==> src/rtl/tp_pkg.sv <==
// tp_pkg: shared types and constants for the tiny processor core, driver and loader.
package tp_pkg;
    localparam int WORD_W = 8;
    typedef enum logic [1:0] {
        MODE_IDLE     = 2'b00,
        MODE_LD_INSTR = 2'b01,
        MODE_LD_REG   = 2'b10,
        MODE_RUN      = 2'b11
    } mode_e;
    typedef enum logic [2:0] {
        LS_IDLE       = 3'd0,
        LS_WAIT_START = 3'd1,
        LS_SHIFT      = 3'd2,
        LS_WRITE      = 3'd3,
        LS_DONE       = 3'd4
    } loader_state_e;
endpackage

==> src/rtl/serial_deframer.sv <==
// serial_deframer: start-bit detect, MSB-first WORD_W shift and a one-cycle word_valid pulse.
module serial_deframer #(
    parameter int WORD_W = 8
) (
    input  logic              clk,
    input  logic              rst_n,
    input  logic              en_i,
    input  logic              clr_i,
    input  logic              sdi_i,
    output logic              last_o,
    output logic              word_valid_o,
    output logic [WORD_W-1:0] word_o
);
    localparam int CNT_W = WORD_W > 1 ? $clog2(WORD_W) : 1;
    logic              shifting_q, shifting_d, valid_q, valid_d;
    logic [CNT_W-1:0]  cnt_q, cnt_d;
    logic [WORD_W-1:0] word_q, word_d;
    assign last_o       = shifting_q && cnt_q == CNT_W'(WORD_W - 1);
    assign word_valid_o = valid_q;
    assign word_o       = word_q;
    // A start bit during the valid cycle is ignored so frames need one idle gap.
    always_comb begin
        shifting_d = !clr_i && (shifting_q ? !last_o : en_i && sdi_i && !valid_q);
        cnt_d      = (!clr_i && shifting_q && !last_o) ? cnt_q + 1'b1 : '0;
        valid_d    = !clr_i && last_o;
        word_d     = shifting_q ? {word_q[WORD_W-2:0], sdi_i} : word_q;
    end
    always_ff @(posedge clk or negedge rst_n) begin
        if (!rst_n) begin
            shifting_q <= 1'b0;
            valid_q    <= 1'b0;
            cnt_q      <= '0;
            word_q     <= '0;
        end else begin
            shifting_q <= shifting_d;
            valid_q    <= valid_d;
            cnt_q      <= cnt_d;
            word_q     <= word_d;
        end
    end
endmodule

==> src/rtl/prog_loader.sv <==
// prog_loader: serial loader writing sequential words into instruction memory or register file.
module prog_loader #(
    parameter int N_INSTR = 16,
    parameter int N_REGS  = 16,
    parameter int WORD_W  = tp_pkg::WORD_W,
    localparam int ADDR_W = $clog2(N_INSTR > N_REGS ? N_INSTR : N_REGS)
) (
    input  logic              clk,
    input  logic              rst_n,
    input  logic [1:0]        mode_i,
    input  logic              sdi_i,
    output logic              wr_en_o,
    output logic              wr_sel_o,
    output logic [ADDR_W-1:0] wr_addr_o,
    output logic [WORD_W-1:0] wr_data_o,
    output logic              busy_o,
    output logic              done_o,
    output logic              run_o
);
    import tp_pkg::*;
    loader_state_e     state_q, state_d;
    logic [1:0]        mode_q;
    logic [ADDR_W-1:0] addr_q, addr_d, last_addr;
    logic              sel_q, sel_d, mode_chg, abort, last_bit, word_valid;
    logic [WORD_W-1:0] word;
    serial_deframer #(.WORD_W(WORD_W)) u_deframer (
        .clk          (clk),
        .rst_n        (rst_n),
        .en_i         (state_q == LS_WAIT_START),
        .clr_i        (abort || state_q == LS_IDLE || state_q == LS_DONE),
        .sdi_i        (sdi_i),
        .last_o       (last_bit),
        .word_valid_o (word_valid),
        .word_o       (word)
    );
    always_comb begin
        mode_chg  = mode_i != mode_q;
        abort     = mode_chg && state_q != LS_IDLE;
        last_addr = sel_q ? ADDR_W'(N_REGS - 1) : ADDR_W'(N_INSTR - 1);
        state_d   = state_q;
        addr_d    = addr_q;
        sel_d     = sel_q;
        case (state_q)
            LS_IDLE: if (mode_i == MODE_LD_INSTR || mode_i == MODE_LD_REG) begin
                state_d = LS_WAIT_START;
                addr_d  = '0;
                sel_d   = mode_i[1];
            end
            LS_WAIT_START: state_d = sdi_i ? LS_SHIFT : LS_WAIT_START;
            LS_SHIFT:      state_d = last_bit ? LS_WRITE : LS_SHIFT;
            LS_WRITE: begin
                state_d = addr_q == last_addr ? LS_DONE : LS_WAIT_START;
                addr_d  = addr_q == last_addr ? addr_q : addr_q + 1'b1;
            end
            LS_DONE: state_d = LS_DONE;
            default: state_d = LS_IDLE;
        endcase
        // Any mode change outside IDLE drops the partial word and restarts from address 0.
        if (abort) begin
            state_d = LS_IDLE;
            addr_d  = '0;
        end
    end
    always_ff @(posedge clk or negedge rst_n) begin
        if (!rst_n) begin
            state_q <= LS_IDLE;
            mode_q  <= 2'b00;
            addr_q  <= '0;
            sel_q   <= 1'b0;
        end else begin
            state_q <= state_d;
            mode_q  <= mode_i;
            addr_q  <= addr_d;
            sel_q   <= sel_d;
        end
    end
    assign wr_en_o   = state_q == LS_WRITE && word_valid;
    assign wr_sel_o  = sel_q;
    assign wr_addr_o = addr_q;
    assign wr_data_o = word;
    assign busy_o    = state_q != LS_IDLE && state_q != LS_DONE;
    assign done_o    = state_q == LS_DONE;
    assign run_o     = mode_q == MODE_RUN;
endmodule

==> config.mk <==
export PLATFORM = ihp-sg13g2
export DESIGN_NAME = prog_loader
export DESIGN_NICKNAME = d
export VERILOG_FILES = /design/src/rtl/tp_pkg.sv /design/src/rtl/serial_deframer.sv /design/src/rtl/prog_loader.sv
export SDC_FILE = /design/constraint.sdc
export NUM_CORES = 1
export LEC_CHECK = 0
export BUFFER_PORTS_ARGS = -buffer_cell sg13g2_buf_2
export CORE_MARGIN = 18
export CORE_UTILIZATION = 48
export DETAILED_ROUTE_END_ITERATION = 16
export PLACE_DENSITY = 0.72
export SYNTH_ARGS = -nofsm -noshare
export SYNTH_HDL_FRONTEND = slang
export SYNTH_SLANG_ARGS = --single-unit
==> constraint.sdc <==
create_clock -name clk -period 0.8 [get_ports clk]
set_input_delay 0.16 -clock clk [delete_from_list [all_inputs] [get_ports clk]]
set_output_delay 0.16 -clock clk [all_outputs]
set_load 0.02 [all_outputs]
# ---- Word-level counts from Yosys, hierarchy flattened
# Index checks and enable logic that the tools add are counted.
dict set report op_classes {
  n_addsub 2
  n_eq_ne 13
  mux 12
  n_reduce_logical 21
}
# cell n
set op_table {}
lappend op_table {{$pmux W3 S5} 1}
lappend op_table {{$mux W3} 4}
lappend op_table {{$mux W4} 3}
lappend op_table {{$logic_and A1 B1 Y1} 10}
lappend op_table {{$pmux W4 S2} 1}
lappend op_table {{$eq A3 B2 Y1 const B} 2}
lappend op_table {{$eq A3 B3 Y1 const B} 2}
lappend op_table {{$ne A3 B3 Y1 const B} 2}
lappend op_table {{$reduce_bool A3 Y1} 2}
lappend op_table {{$add A4 B1 Y4 const B} 1}
lappend op_table {{$eq A2 B2 Y1 const B} 2}
lappend op_table {{$eq A4 B4 Y1 const B} 1}
lappend op_table {{$add A3 B1 Y3 const B} 1}
lappend op_table {{$eq A3 B1 Y1 const B} 1}
lappend op_table {{$logic_not A1 Y1} 3}
lappend op_table {{$logic_not A3 Y1} 1}
lappend op_table {{$logic_or A1 B1 Y1} 3}
lappend op_table {{$ne A3 B2 Y1 const B} 1}
lappend op_table {{$reduce_and A3 Y1} 1}
lappend op_table {{$eq A2 B1 Y1 const B} 1}
lappend op_table {{$mux W1} 2}
lappend op_table {{$mux W2} 1}
lappend op_table {{$ne A2 B2 Y1} 1}
lappend op_table {{$reduce_and A2 Y1} 1}
dict set report totals {
  reg_bits 23
  in_bits 5
  output_inout_bits 17
  elab_cells 56
}

# ---- Depth between registers and ports, before layout
# Gate-level depths: netlist of the first run.
dict set report logic_depth {
  ltp_word 8
  depth_mapped 5
  ltp_nobuf 5
}

# ---- Cells and area by module
# From an unflattened synthesis of the first run, not the netlist that was laid out.
dict set report unflattened {
  hier_cells 100
  area_unflattened_um2 1916.0
}
# module n_inst cells_each area_each_um2 seq_area_each_um2
set modules_own_cells {}
lappend modules_own_cells {prog_loader 1 63 976.1 489.9}
lappend modules_own_cells {serial_deframer 1 37 939.9 636.9}

# ---- Worst setup path before layout of the first run
# OpenSTA, ideal clock, no wires.
dict set report synth_timing {
  kind {reg2reg}
  startpoint {register addr_q[2] (netlist: wr_addr_o[2])}
  endpoint {register addr_q[2] (netlist: wr_addr_o[2])}
  setup_ps 128
  arrival_time_ps 682
  required_time_ps 672
  slack_ps -10
  path_stages_with_launch 5
  path_buffers 0
  synth_period_minus_slack_ps 810
  cell_sequence {dfrbpq_1 -> and4_1 -> o21ai_1 -> and3_1 -> o21ai_1}
}
dict set report synth_via {
  elab_chain_len 4
  elab_cells_between_ends 7
  classes_between {add/sub: 1; eq/ne: 2; mux: 3; reduce/logical: 1}
}
# element line
set synth_rtl {}
lappend synth_rtl {{from (decl)} prog_loader.sv:23} ;# logic [ADDR_W-1:0] addr_q, addr_d, last_addr;
lappend synth_rtl {{from (signal assigned)} prog_loader.sv:73} ;# addr_q <= addr_d;
lappend synth_rtl {{$add A4 B1 Y4} prog_loader.sv:53} ;# addr_d = addr_q == last_addr ? addr_q : addr_q + 1'b1;
lappend synth_rtl {{$mux W4} prog_loader.sv:53}
lappend synth_rtl {{$pmux W4 S2} prog_loader.sv:43} ;# case (state_q)
lappend synth_rtl {{$mux W4} prog_loader.sv:59} ;# if (abort) begin
# Several ways; a longest one is shown, not always the timed one. The select of a mux whose other input is x is not followed.
# A chain may end at the register's enable or synchronous reset.

# ---- Worst setup path after layout of the first run
dict set report layout_timing {
  startpoint {register state_q[2]}
  endpoint {register addr_q[2] (netlist: wr_addr_o[2])}
}
dict set report layout_via {
  elab_chain_len 4
  elab_cells_between_ends 10
  classes_between {eq/ne: 3; mux: 2; reduce/logical: 5}
}
# element line
set layout_rtl {}
lappend layout_rtl {{from (decl)} prog_loader.sv:21} ;# loader_state_e state_q, state_d;
lappend layout_rtl {{from (signal assigned)} prog_loader.sv:71} ;# state_q <= state_d;
lappend layout_rtl {{$reduce_bool A3 Y1} prog_loader.sv:38} ;# abort = mode_chg && state_q != LS_IDLE;
lappend layout_rtl {{$logic_and A1 B1 Y1} prog_loader.sv:38}
lappend layout_rtl {{$ne A3 B3 Y1 (no source line), or another cell as far along} --}
lappend layout_rtl {{$reduce_and A3 Y1 (no source line)} --}
# Several ways; a longest one is shown, not always the timed one.

==> metrics.yaml, run 1 <==
setup_path:
  reg2reg_depth: 7
  critPathRequiredTime_ns: 0.86
  path_delay_family: "simple AND/OR/NAND/NOR gates"
  worstSetupEndpointType: "flop"
  critPathBufInv: 3
  startpoint_type: "flop"
  worstPathCellList: "buf_4 > buf_8 > nand3b_1 > buf_1 > nand2b_1 > and3_1 > o21ai_1"
  slowest_stage: "dfrbpq_2"
  r2r-start: "state_q[2]"
  cpPeakStageDelay_ns: 0.21
  path_max_fanout: 3
  timing.reg2reg.setup_slack_ns: -0.24
  critPathKind: "reg2reg"
  timing.rr.end: "wr_addr_o[2]"
  cp_data_arrival_time_ns: 1.11
synthesis:
  synth_ff_type: "dfrbpq_1"
  yosysWarnings: 1
  synth.top_cells.by_area: "dfrbpq_1, mux2_1, o21ai_1, a21oi_1, nor2_1"
  syn-instance-count: 98
  yosysTopAreaCellShare_pct: 58.6
  ys_ff_latch: 23
  ys_seq_area_share_pct: 58.6
  synth_top_area_cell: "dfrbpq_1"
  syn_area_mm2: 0.00192
  yosysMostFrequentCell: "dfrbpq_1"
  ys_types: 26
  yosys-top-cells-count: "dfrbpq_1, mux2_1, nor2_1, o21ai_1, a21oi_1"
  synth_area_per_cell_um2: 19.6
  synthesis.nets: 103
timing:
  maxSlewViolCount: 0
  fmax_mhz: 958
  fin_crit_ns: 1.04
  setup_tns_ns: -1.88
  rsz0062_at_grt: "true"
  min_period_over_period_pct: 130
  drv_fanout: 0
  hold_viol: 0
  clock_skew_ns: 0.0133
  finalWorstSetupSlack_ns: -0.244
  setup_viol: 15
  tightestPinTransition_ns: 0.175
  relSlewSlack_pct: 93.0
pwr:
  seqPwrFrac_pct: 59.8
  p_clk_share_pct: 11.8
  power_frac_comb_pct: 28.5
  p_int_mw: 2.31
  power.density_mw_per_mm2: 1130
  p_leak_nw: 90.4
  ir_worst_vdd_uv: 8210
  switching_share_pct: 24.2
  p_sw_mw: 0.737
routing:
  ant_nets: 0
  finalWirelength_mm: 3.87
  post_drt_wl_per_cell_um: 23.2
  wl_metal4_um: 171
  drt_iter0_drc: 68
  first_pass_iters: 4
  drt-metal2-wl_mm: 2.13
  vias: 981
  drcViolationCount: 0
  vias_per_cell: 5.87
  routed-wl-metal3_mm: 1.57
clock_tree:
  clock-sinks: 23
  clk_latency_ns: 0.20
  htreeDepth: 2
  cts_root_buf: "buf_2"
  numCtsBuffers: 5
  cts_tree: "done"
  clkTransAtPathRegs_ns: 0.07
  max-clock-path-buffers: 2
placement:
  dp.cells: 148
  gp_congestion: 0.482
  placed_cell_area_mm2: 0.00234
  hpwl_mm: 2.65
  port_buffers: 21
die:
  well_tap_count: 0
  die_w_um: 99.3
  design.die.area_mm2: 0.00986
  rows: 16
  ioPinCount: 22
  core_mm2: 0.00380
  dieHeight_um: 99.3
  initial_core_util_pct: 50.6
global_route:
  antenna_found_initial: 0
  grt_pass1_vias: 986
  grt_max_degree: 9
  grt_usage_pct: 5.95
  grt_pass1_wl_mm: 6.21
  gr-total-overflow: 0
final_layout:
  instances_no_fill: 167
  fin_area_mm2: 0.00268
  final_nets: 173
  n_antenna_cell: 0
  area_growth_pct: 39.4
  drive_gt1_share_pct: 40.1
min_path:
  hold_class: "in2reg"
  hold_depth: 2
  min_from: "mode_i[1]"
  hold-path-endpoint: "mode_q[1]"
run:
  maxCapViolations: 0
outcome:
  violations: "setup timing"
  status: "finished with violations"
==> metal layers <==
metal,up-vias,part of all wire [%],global-route usage (%)
Metal5,-,0,0
Metal2,457,55,15.6
Metal1,496,-,-
Metal3,28,41,8.97
Metal4,0,4.4,0.102
==> kinds of logic (layout without fill, tap and decap cells) <==
kind of cell,after synthesis,in the layout,synth area share (%)
muxes,9,9,8.49
DFF,23,23,58.6
AOI/OAI and AO/OA,19,19,9.52
buffers and inverters,4,73,1.60
and+or+nand+nor,38,38,18.0
xor gates and xnor gates,5,5,3.77
==> worst reg2reg max path: cells and delay by family (launching register included) <==
family / cells / stage delay (ns)
simple gates: 3 / 0.35
buf+inv: 3 / 0.26
compound gates: 1 / 0.08
flops: 1 / 0.21
==> sequential cells by signal, indices dropped and copies added (netlist names) <==
register / cells
u_deframer.word_o: 8
wr_addr_o: 4
state_q: 3
u_deframer.cnt_q: 3
mode_q: 2
u_deframer.shifting_q: 1
u_deframer.word_valid_o: 1
wr_sel_o: 1
==> metrics by stage <==
step / setup slack [ns] / utilization [%] / power, mW / hold slack, ns
floorplan: 0.00469 / - / 2.20 / 0.192
global placement: -0.0679 / 61.6 / 2.50 / 0.301
detailed placement: -0.0819 / 61.6 / 2.52 / 0.304
CTS: -0.192 / 68.4 / 3.02 / 0.138
global route: -0.289 / 70.5 / 3.18 / 0.109
finish: -0.244 / 70.5 / 3.04 / 0.136
==> worst max-delay path by stage <==
stage	cells past startpoint	from	endpoint	slack [ns]
final	7	state_q[2]	wr_addr_o[2]	-0.24
after global routing	5	state_q[2]	wr_en_o	-0.29
after CTS	5	state_q[2]	wr_en_o	-0.19
after detailed placement	5	mode_i[1]	u_deframer.cnt_q[2]	-0.08
after global placement	5	mode_i[1]	u_deframer.cnt_q[0]	-0.07
after floorplan	3	state_q[0]	wr_en_o	0.005
==> cell usage in the layout (no fill, tap or decap), types with 3 or more instances in the layout <==
cell type,n
a21oi_2,4
inv_1,3
a21oi_1,3
nor2_1,6
dfrbpq_1,17
xor2_1,4
buf_4,3
dfrbpq_2,6
nor2_2,4
buf_2,35
nand2b_1,4
buf_1,24
buf_8,7
o21ai_1,8
mux2_1,9
nand2_1,5
==> cell type report <==
class / count / area, um2
sequential: 23 / 1140
fill: 177 / 1120
multi-input combinational: 71 / 820
timing repair buffer: 64 / 655
clock buffer: 5 / 45.4
inverter: 3 / 18.1
clock inverter: 1 / 5.44
==> power by group through the flow <==
stage	registers [mW]	logic (mW)	clock network, mW
after floorplan	1.90	0.296	0
after global placement	1.83	0.662	0
after detailed placement	1.84	0.675	0
after CTS	1.81	0.841	0.367
after global routing	1.83	0.928	0.423
final	1.82	0.866	0.359
==> what timing repair did <==
action,CTS,global route
pin swaps,14,9
setup buffers,16,1
hold buffers,0,0
setup endpoints to repair,17,19
resized for setup,23,10
(Power assumes the default switching activity.)
==> run 2, diff against run 1 <==
--- a/config.mk
+++ b/config.mk
@@ -6,10 +6,11 @@
 export NUM_CORES = 1
 export LEC_CHECK = 0
 export BUFFER_PORTS_ARGS = -buffer_cell sg13g2_buf_2
+export CORE_ASPECT_RATIO = 0.8
 export CORE_MARGIN = 18
-export CORE_UTILIZATION = 48
+export CORE_UTILIZATION = 39
 export DETAILED_ROUTE_END_ITERATION = 16
-export PLACE_DENSITY = 0.72
+export PLACE_DENSITY = 0.6
 export SYNTH_ARGS = -nofsm -noshare
 export SYNTH_HDL_FRONTEND = slang
 export SYNTH_SLANG_ARGS = --single-unit
==> metrics.yaml, run 2 (same netlist as run 1, synthesis figures left out) <==
outcome:
  status: "finished with violations"
  violations: "setup timing"
routing:
  vias_per_cell: 5.51
  first_pass_iters: 4
  post_drt_wl_per_cell_um: 22.2
  finalWirelength_mm: 3.80
  drt_iter0_drc: 35
  drcViolationCount: 0
  ant_nets: 0
  vias: 943
die:
  dieHeight_um: 98.8
  core_mm2: 0.00473
  well_tap_count: 0
  ioPinCount: 22
  design.die.area_mm2: 0.0113
  initial_core_util_pct: 40.6
  die_w_um: 115
  rows: 16
timing:
  hold_viol: 0
  relSlewSlack_pct: 94.7
  drv_fanout: 0
  min_period_over_period_pct: 123
  maxSlewViolCount: 0
  tightestPinTransition_ns: 0.132
  setup_viol: 13
  fin_crit_ns: 0.983
  clock_skew_ns: 0.00641
  rsz0062_at_grt: "true"
  fmax_mhz: 1020
  hold_slack_ns: 0.153
  finalWorstSetupSlack_ns: -0.183
global_route:
  gr-total-overflow: 0
  grt_pass1_wl_mm: 6.11
  antenna_found_initial: 0
  grt_max_degree: 9
  grt_pass1_vias: 993
  grt_usage_pct: 5.01
final_layout:
  final_nets: 175
  area_growth_pct: 39.4
  layout_commonest_cell: "buf_2"
  fin_area_mm2: 0.00268
  seq_area_mm2: 0.00114
  largest_reg_flops: 8
  instances_no_fill: 171
  drive_gt1_share_pct: 37.4
  n_antenna_cell: 0
  multiInputGateArea_um2: 822
  layout_common_cells: "buf_2, buf_1, dfrbpq_1"
  fillers: 260
pwr:
  power_frac_comb_pct: 27.2
  p_sw_mw: 0.764
  p_leak_nw: 145
  switching_share_pct: 23.6
  p_clk_share_pct: 16.5
  power.density_mw_per_mm2: 1210
  power.total_mw: 3.24
  p_int_mw: 2.47
  seqPwrFrac_pct: 56.4
  ir_worst_vdd_uv: 8970
placement:
  port_buffers: 21
  dp.cells: 149
  hpwl_mm: 2.74
  gp_congestion: 0.497
  placed_cell_area_mm2: 0.00234
setup_path:
  slowest_stage: "dfrbpq_2"
  path_max_fanout: 5
  cp_data_arrival_time_ns: 1.05
  critPathRequiredTime_ns: 0.86
  r2r-start: "state_q[0]"
  worstPathCellList: "buf_2 > buf_1 > or3_1 > nor2_2 > nor2b_1 > a21oi_1"
  cpPeakStageDelay_ns: 0.20
  worstSetupEndpointType: "flop"
  crit_path_start: "state_q[0]"
  startpoint_type: "flop"
  critPathKind: "reg2reg"
min_path:
  min_from: "mode_i[0]"
  hold_class: "in2reg"
run:
  maxCapViolations: 0
clock_tree:
  clk_latency_ns: 0.20
  clkTransAtPathRegs_ns: 0.05
  numCtsBuffers: 5
  cts_root_buf: "buf_4"
  max-clock-path-buffers: 2
  htreeDepth: 2
  cts_tree: "done"
  clock-sinks: 23
## run 2: cell types whose count changed in the layout (fill, tap and decap cells not counted), moves of 2 or more
| cell | delta |
|---|---|
| a21oi_1 | +3 |
| a21oi_2 | -3 |
| buf_1 | +7 |
| buf_2 | -3 |
| buf_4 | +3 |
| buf_8 | -3 |
| nor2_1 | -2 |
| nor2_2 | +2 |
## run 2: stage by stage
step / util, % / setup WS [ns] / setup TNS [ns]
2_1_floorplan: - / 0.00469 / 0
3_5_place_dp: 49.4 / -0.102 / -0.884
5_1_grt: 56.7 / -0.232 / -2.25
3_3_place_gp: 49.4 / -0.0919 / -0.752
4_1_cts: 54.4 / -0.170 / -1.36
6_report: 56.7 / -0.183 / -1.50
## run 2: area by class of cell
type / count / area share (%)
Timing Repair Buffer: 66 / 22.7
Multi-Input combinational cell: 71 / 30.6
Inverter: 3 / 0.677
Sequential cell: 23 / 42.5
Clock inverter: 1 / 0.203
Clock buffer: 7 / 3.25
## run 2: metal layers
metal,global-route usage [%],routed length (um),vias to the layer above,share of wire [%]
Metal1,-,-,504,-
Metal2,11.9,2040,429,54
Metal3,8.56,1720,10,45
Metal4,0,36,0,0.95
Metal5,0,0,-,0
## run 2: power groups by stage
stage	registers [mW]	clock network, mW	logic [mW]
after floorplan	1.90	0	0.296
after global placement	1.84	0	0.658
after detailed placement	1.85	0	0.662
after CTS	1.83	0.541	0.795
after global routing	1.84	0.602	0.963
final	1.83	0.534	0.880
## run 2: final timing paths
kind,to,depth (start not counted),slack (ns)
max,wr_addr_o[0],6,-0.18
min,mode_q[0],2,0.15
max reg2reg,wr_addr_o[0],6,-0.18
min reg2reg,u_deframer.word_o[7],1,0.32
max in group asynchronous,u_deframer.word_o[7],2,0.39
min in group asynchronous,mode_q[0],1,0.20
## run 2: worst max-delay path, delay by kind of cell (launching register included)
family / cells / cell delay [ns]
buf+inv: 2 / 0.15
flops: 1 / 0.20
simple gates: 3 / 0.41
compound gates: 1 / 0.09
## run 2: timing repair
action,4_1_cts,5_1_grt
hold buffers,0,0
gates cloned,0,0
setup endpoints to repair,15,20
gates resized for setup,12,18
setup buffers,13,6
pin swaps,6,11
==> run 3, diff against run 2 <==
--- a/config.mk
+++ b/config.mk
@@ -11,6 +11,7 @@
 export CORE_UTILIZATION = 39
 export DETAILED_ROUTE_END_ITERATION = 16
 export PLACE_DENSITY = 0.6
+export RECOVER_POWER = 100
 export SYNTH_ARGS = -nofsm -noshare
 export SYNTH_HDL_FRONTEND = slang
 export SYNTH_SLANG_ARGS = --single-unit
==> metrics.yaml, run 3 (same netlist as run 1, synthesis figures left out) <==
clock_tree:
  cts_root_buf: "buf_4"
  numCtsBuffers: 5
  clock-sinks: 23
  htreeDepth: 2
  ctsHoldBuffers: 0
  clk_latency_ns: 0.20
  cts_tree: "done"
  max-clock-path-buffers: 2
  clkTransAtPathRegs_ns: 0.05
placement:
  gp_congestion: 0.497
  placed_cell_area_mm2: 0.00234
  port_buffers: 21
  dp_slack_ns: -0.102
  hpwl_mm: 2.74
final_layout:
  n_antenna_cell: 0
  layout_common_cells: "buf_1, buf_2, dfrbpq_1"
  drive_gt1_share_pct: 28.1
  layout_commonest_cell: "buf_1"
  fin_area_mm2: 0.00265
  finish.utilization_pct: 56.1
  area_growth_pct: 37.9
  largest_reg_flops: 8
  final_nets: 175
timing:
  finalWorstSetupSlack_ns: -0.184
  clock_skew_ns: 0.00645
  relSlewSlack_pct: 90.9
  drv_fanout: 0
  fin_crit_ns: 0.984
  hold_slack_ns: 0.171
  tightestPinTransition_ns: 0.227
  fmax_mhz: 1020
  maxSlewViolCount: 0
  hold_viol: 0
  setup_viol: 13
  min_period_over_period_pct: 123
  setup_tns_ns: -1.51
  rsz0062_at_grt: "true"
pwr:
  p_int_mw: 2.45
  p_sw_mw: 0.761
  seqPwrFrac_pct: 56.8
  p_leak_nw: 144
  power_frac_comb_pct: 26.7
  switching_share_pct: 23.7
  ir_worst_vdd_uv: 8960
  p_clk_share_pct: 16.5
  power.density_mw_per_mm2: 1210
setup_path:
  startpoint_type: "flop"
  slowest_stage: "dfrbpq_2"
  critPathRequiredTime_ns: 0.86
  critPathKind: "reg2reg"
  path_delay_family: "simple AND/OR/NAND/NOR gates"
  cpPeakStageDelay_ns: 0.20
  path_max_fanout: 5
  critPathBufInv: 2
  worstPathCellList: "buf_2 > buf_1 > or3_1 > nor2_2 > nor2b_1 > a21oi_1"
  cp_data_arrival_time_ns: 1.05
  worstSetupEndpointType: "flop"
routing:
  vias: 931
  finalWirelength_mm: 3.77
  vias_per_cell: 5.44
  ant_nets: 0
  post_drt_wl_per_cell_um: 22.1
  drcViolationCount: 0
  first_pass_iters: 4
  drt_iter0_drc: 32
die:
  core_mm2: 0.00473
  well_tap_count: 0
  ioPinCount: 22
  initial_core_util_pct: 40.6
  rows: 16
  dieHeight_um: 98.8
  design.die.area_mm2: 0.0113
  die_w_um: 115
global_route:
  grt_max_degree: 9
  grt_pass1_vias: 993
  gr-total-overflow: 0
  antenna_found_initial: 0
  grt_usage_pct: 5.01
  grt_pass1_wl_mm: 6.11
run:
  maxCapViolations: 0
outcome:
  violations: "setup timing"
  status: "finished with violations"
min_path:
  hold_class: "in2reg"
run 3: path summary, 6_finish.rpt:
check,startpoint,to,slack [ns],depth (start not counted)
max,state_q[0],wr_addr_o[0],-0.18,6
min,mode_i[1],mode_q[1],0.17,2
max reg2reg,state_q[0],wr_addr_o[0],-0.18,6
min reg2reg,u_deframer.word_o[7],u_deframer.word_o[7],0.32,1
max in group asynchronous,rst_n,u_deframer.word_o[7],0.22,2
min in group asynchronous,rst_n,mode_q[0],0.27,1
run 3: power groups by stage:
| stage | clock [mW] | combinational, mW | sequential, mW |
|---|---|---|---|
| 2_1_floorplan | 0 | 0.296 | 1.90 |
| 5_1_grt | 0.602 | 0.943 | 1.84 |
| 3_5_place_dp | 0 | 0.662 | 1.85 |
| 4_1_cts | 0.541 | 0.795 | 1.83 |
| 3_3_place_gp | 0 | 0.658 | 1.84 |
| 6_report | 0.532 | 0.857 | 1.83 |
run 3: worst register-to-register path, delay by kind of cell (launching register included):
| kind | cells | stage delay (ns) |
|---|---|---|
| AO/OA/AOI/OAI | 1 | 0.09 |
| flip-flops | 1 | 0.20 |
| AND/OR/NAND/NOR | 3 | 0.41 |
| buffers and inverters | 2 | 0.15 |
run 3: area by class of cell:
cell class / instances / area [um2]
sequential: 23 / 1140
inverter: 3 / 18.1
fill: 268 / 2080
timing repair buffer: 66 / 581
clock buffer: 7 / 87.1
multi-input combinational: 71 / 822
clock inverter: 1 / 5.44
run 3: per-stage QoR:
step / power (mW) / instances
after floorplan: 2.20 / 98
after global placement: 2.50 / 149
after detailed placement: 2.51 / 149
after CTS: 3.16 / 167
after global routing: 3.38 / 171
final: 3.21 / 171
run 3: routing by layer:
metal / wire (um) / global-route usage (%)
Metal4: 44 / 0
Metal3: 1700 / 8.56
Metal2: 2030 / 11.9
Metal5: 0 / 0
run 3: what timing repair did:
item                       4_1_cts  5_1_grt
pin swaps                        6       11
setup endpoints to repair       15       20
resized for setup               12       18
setup buffers                   13        6
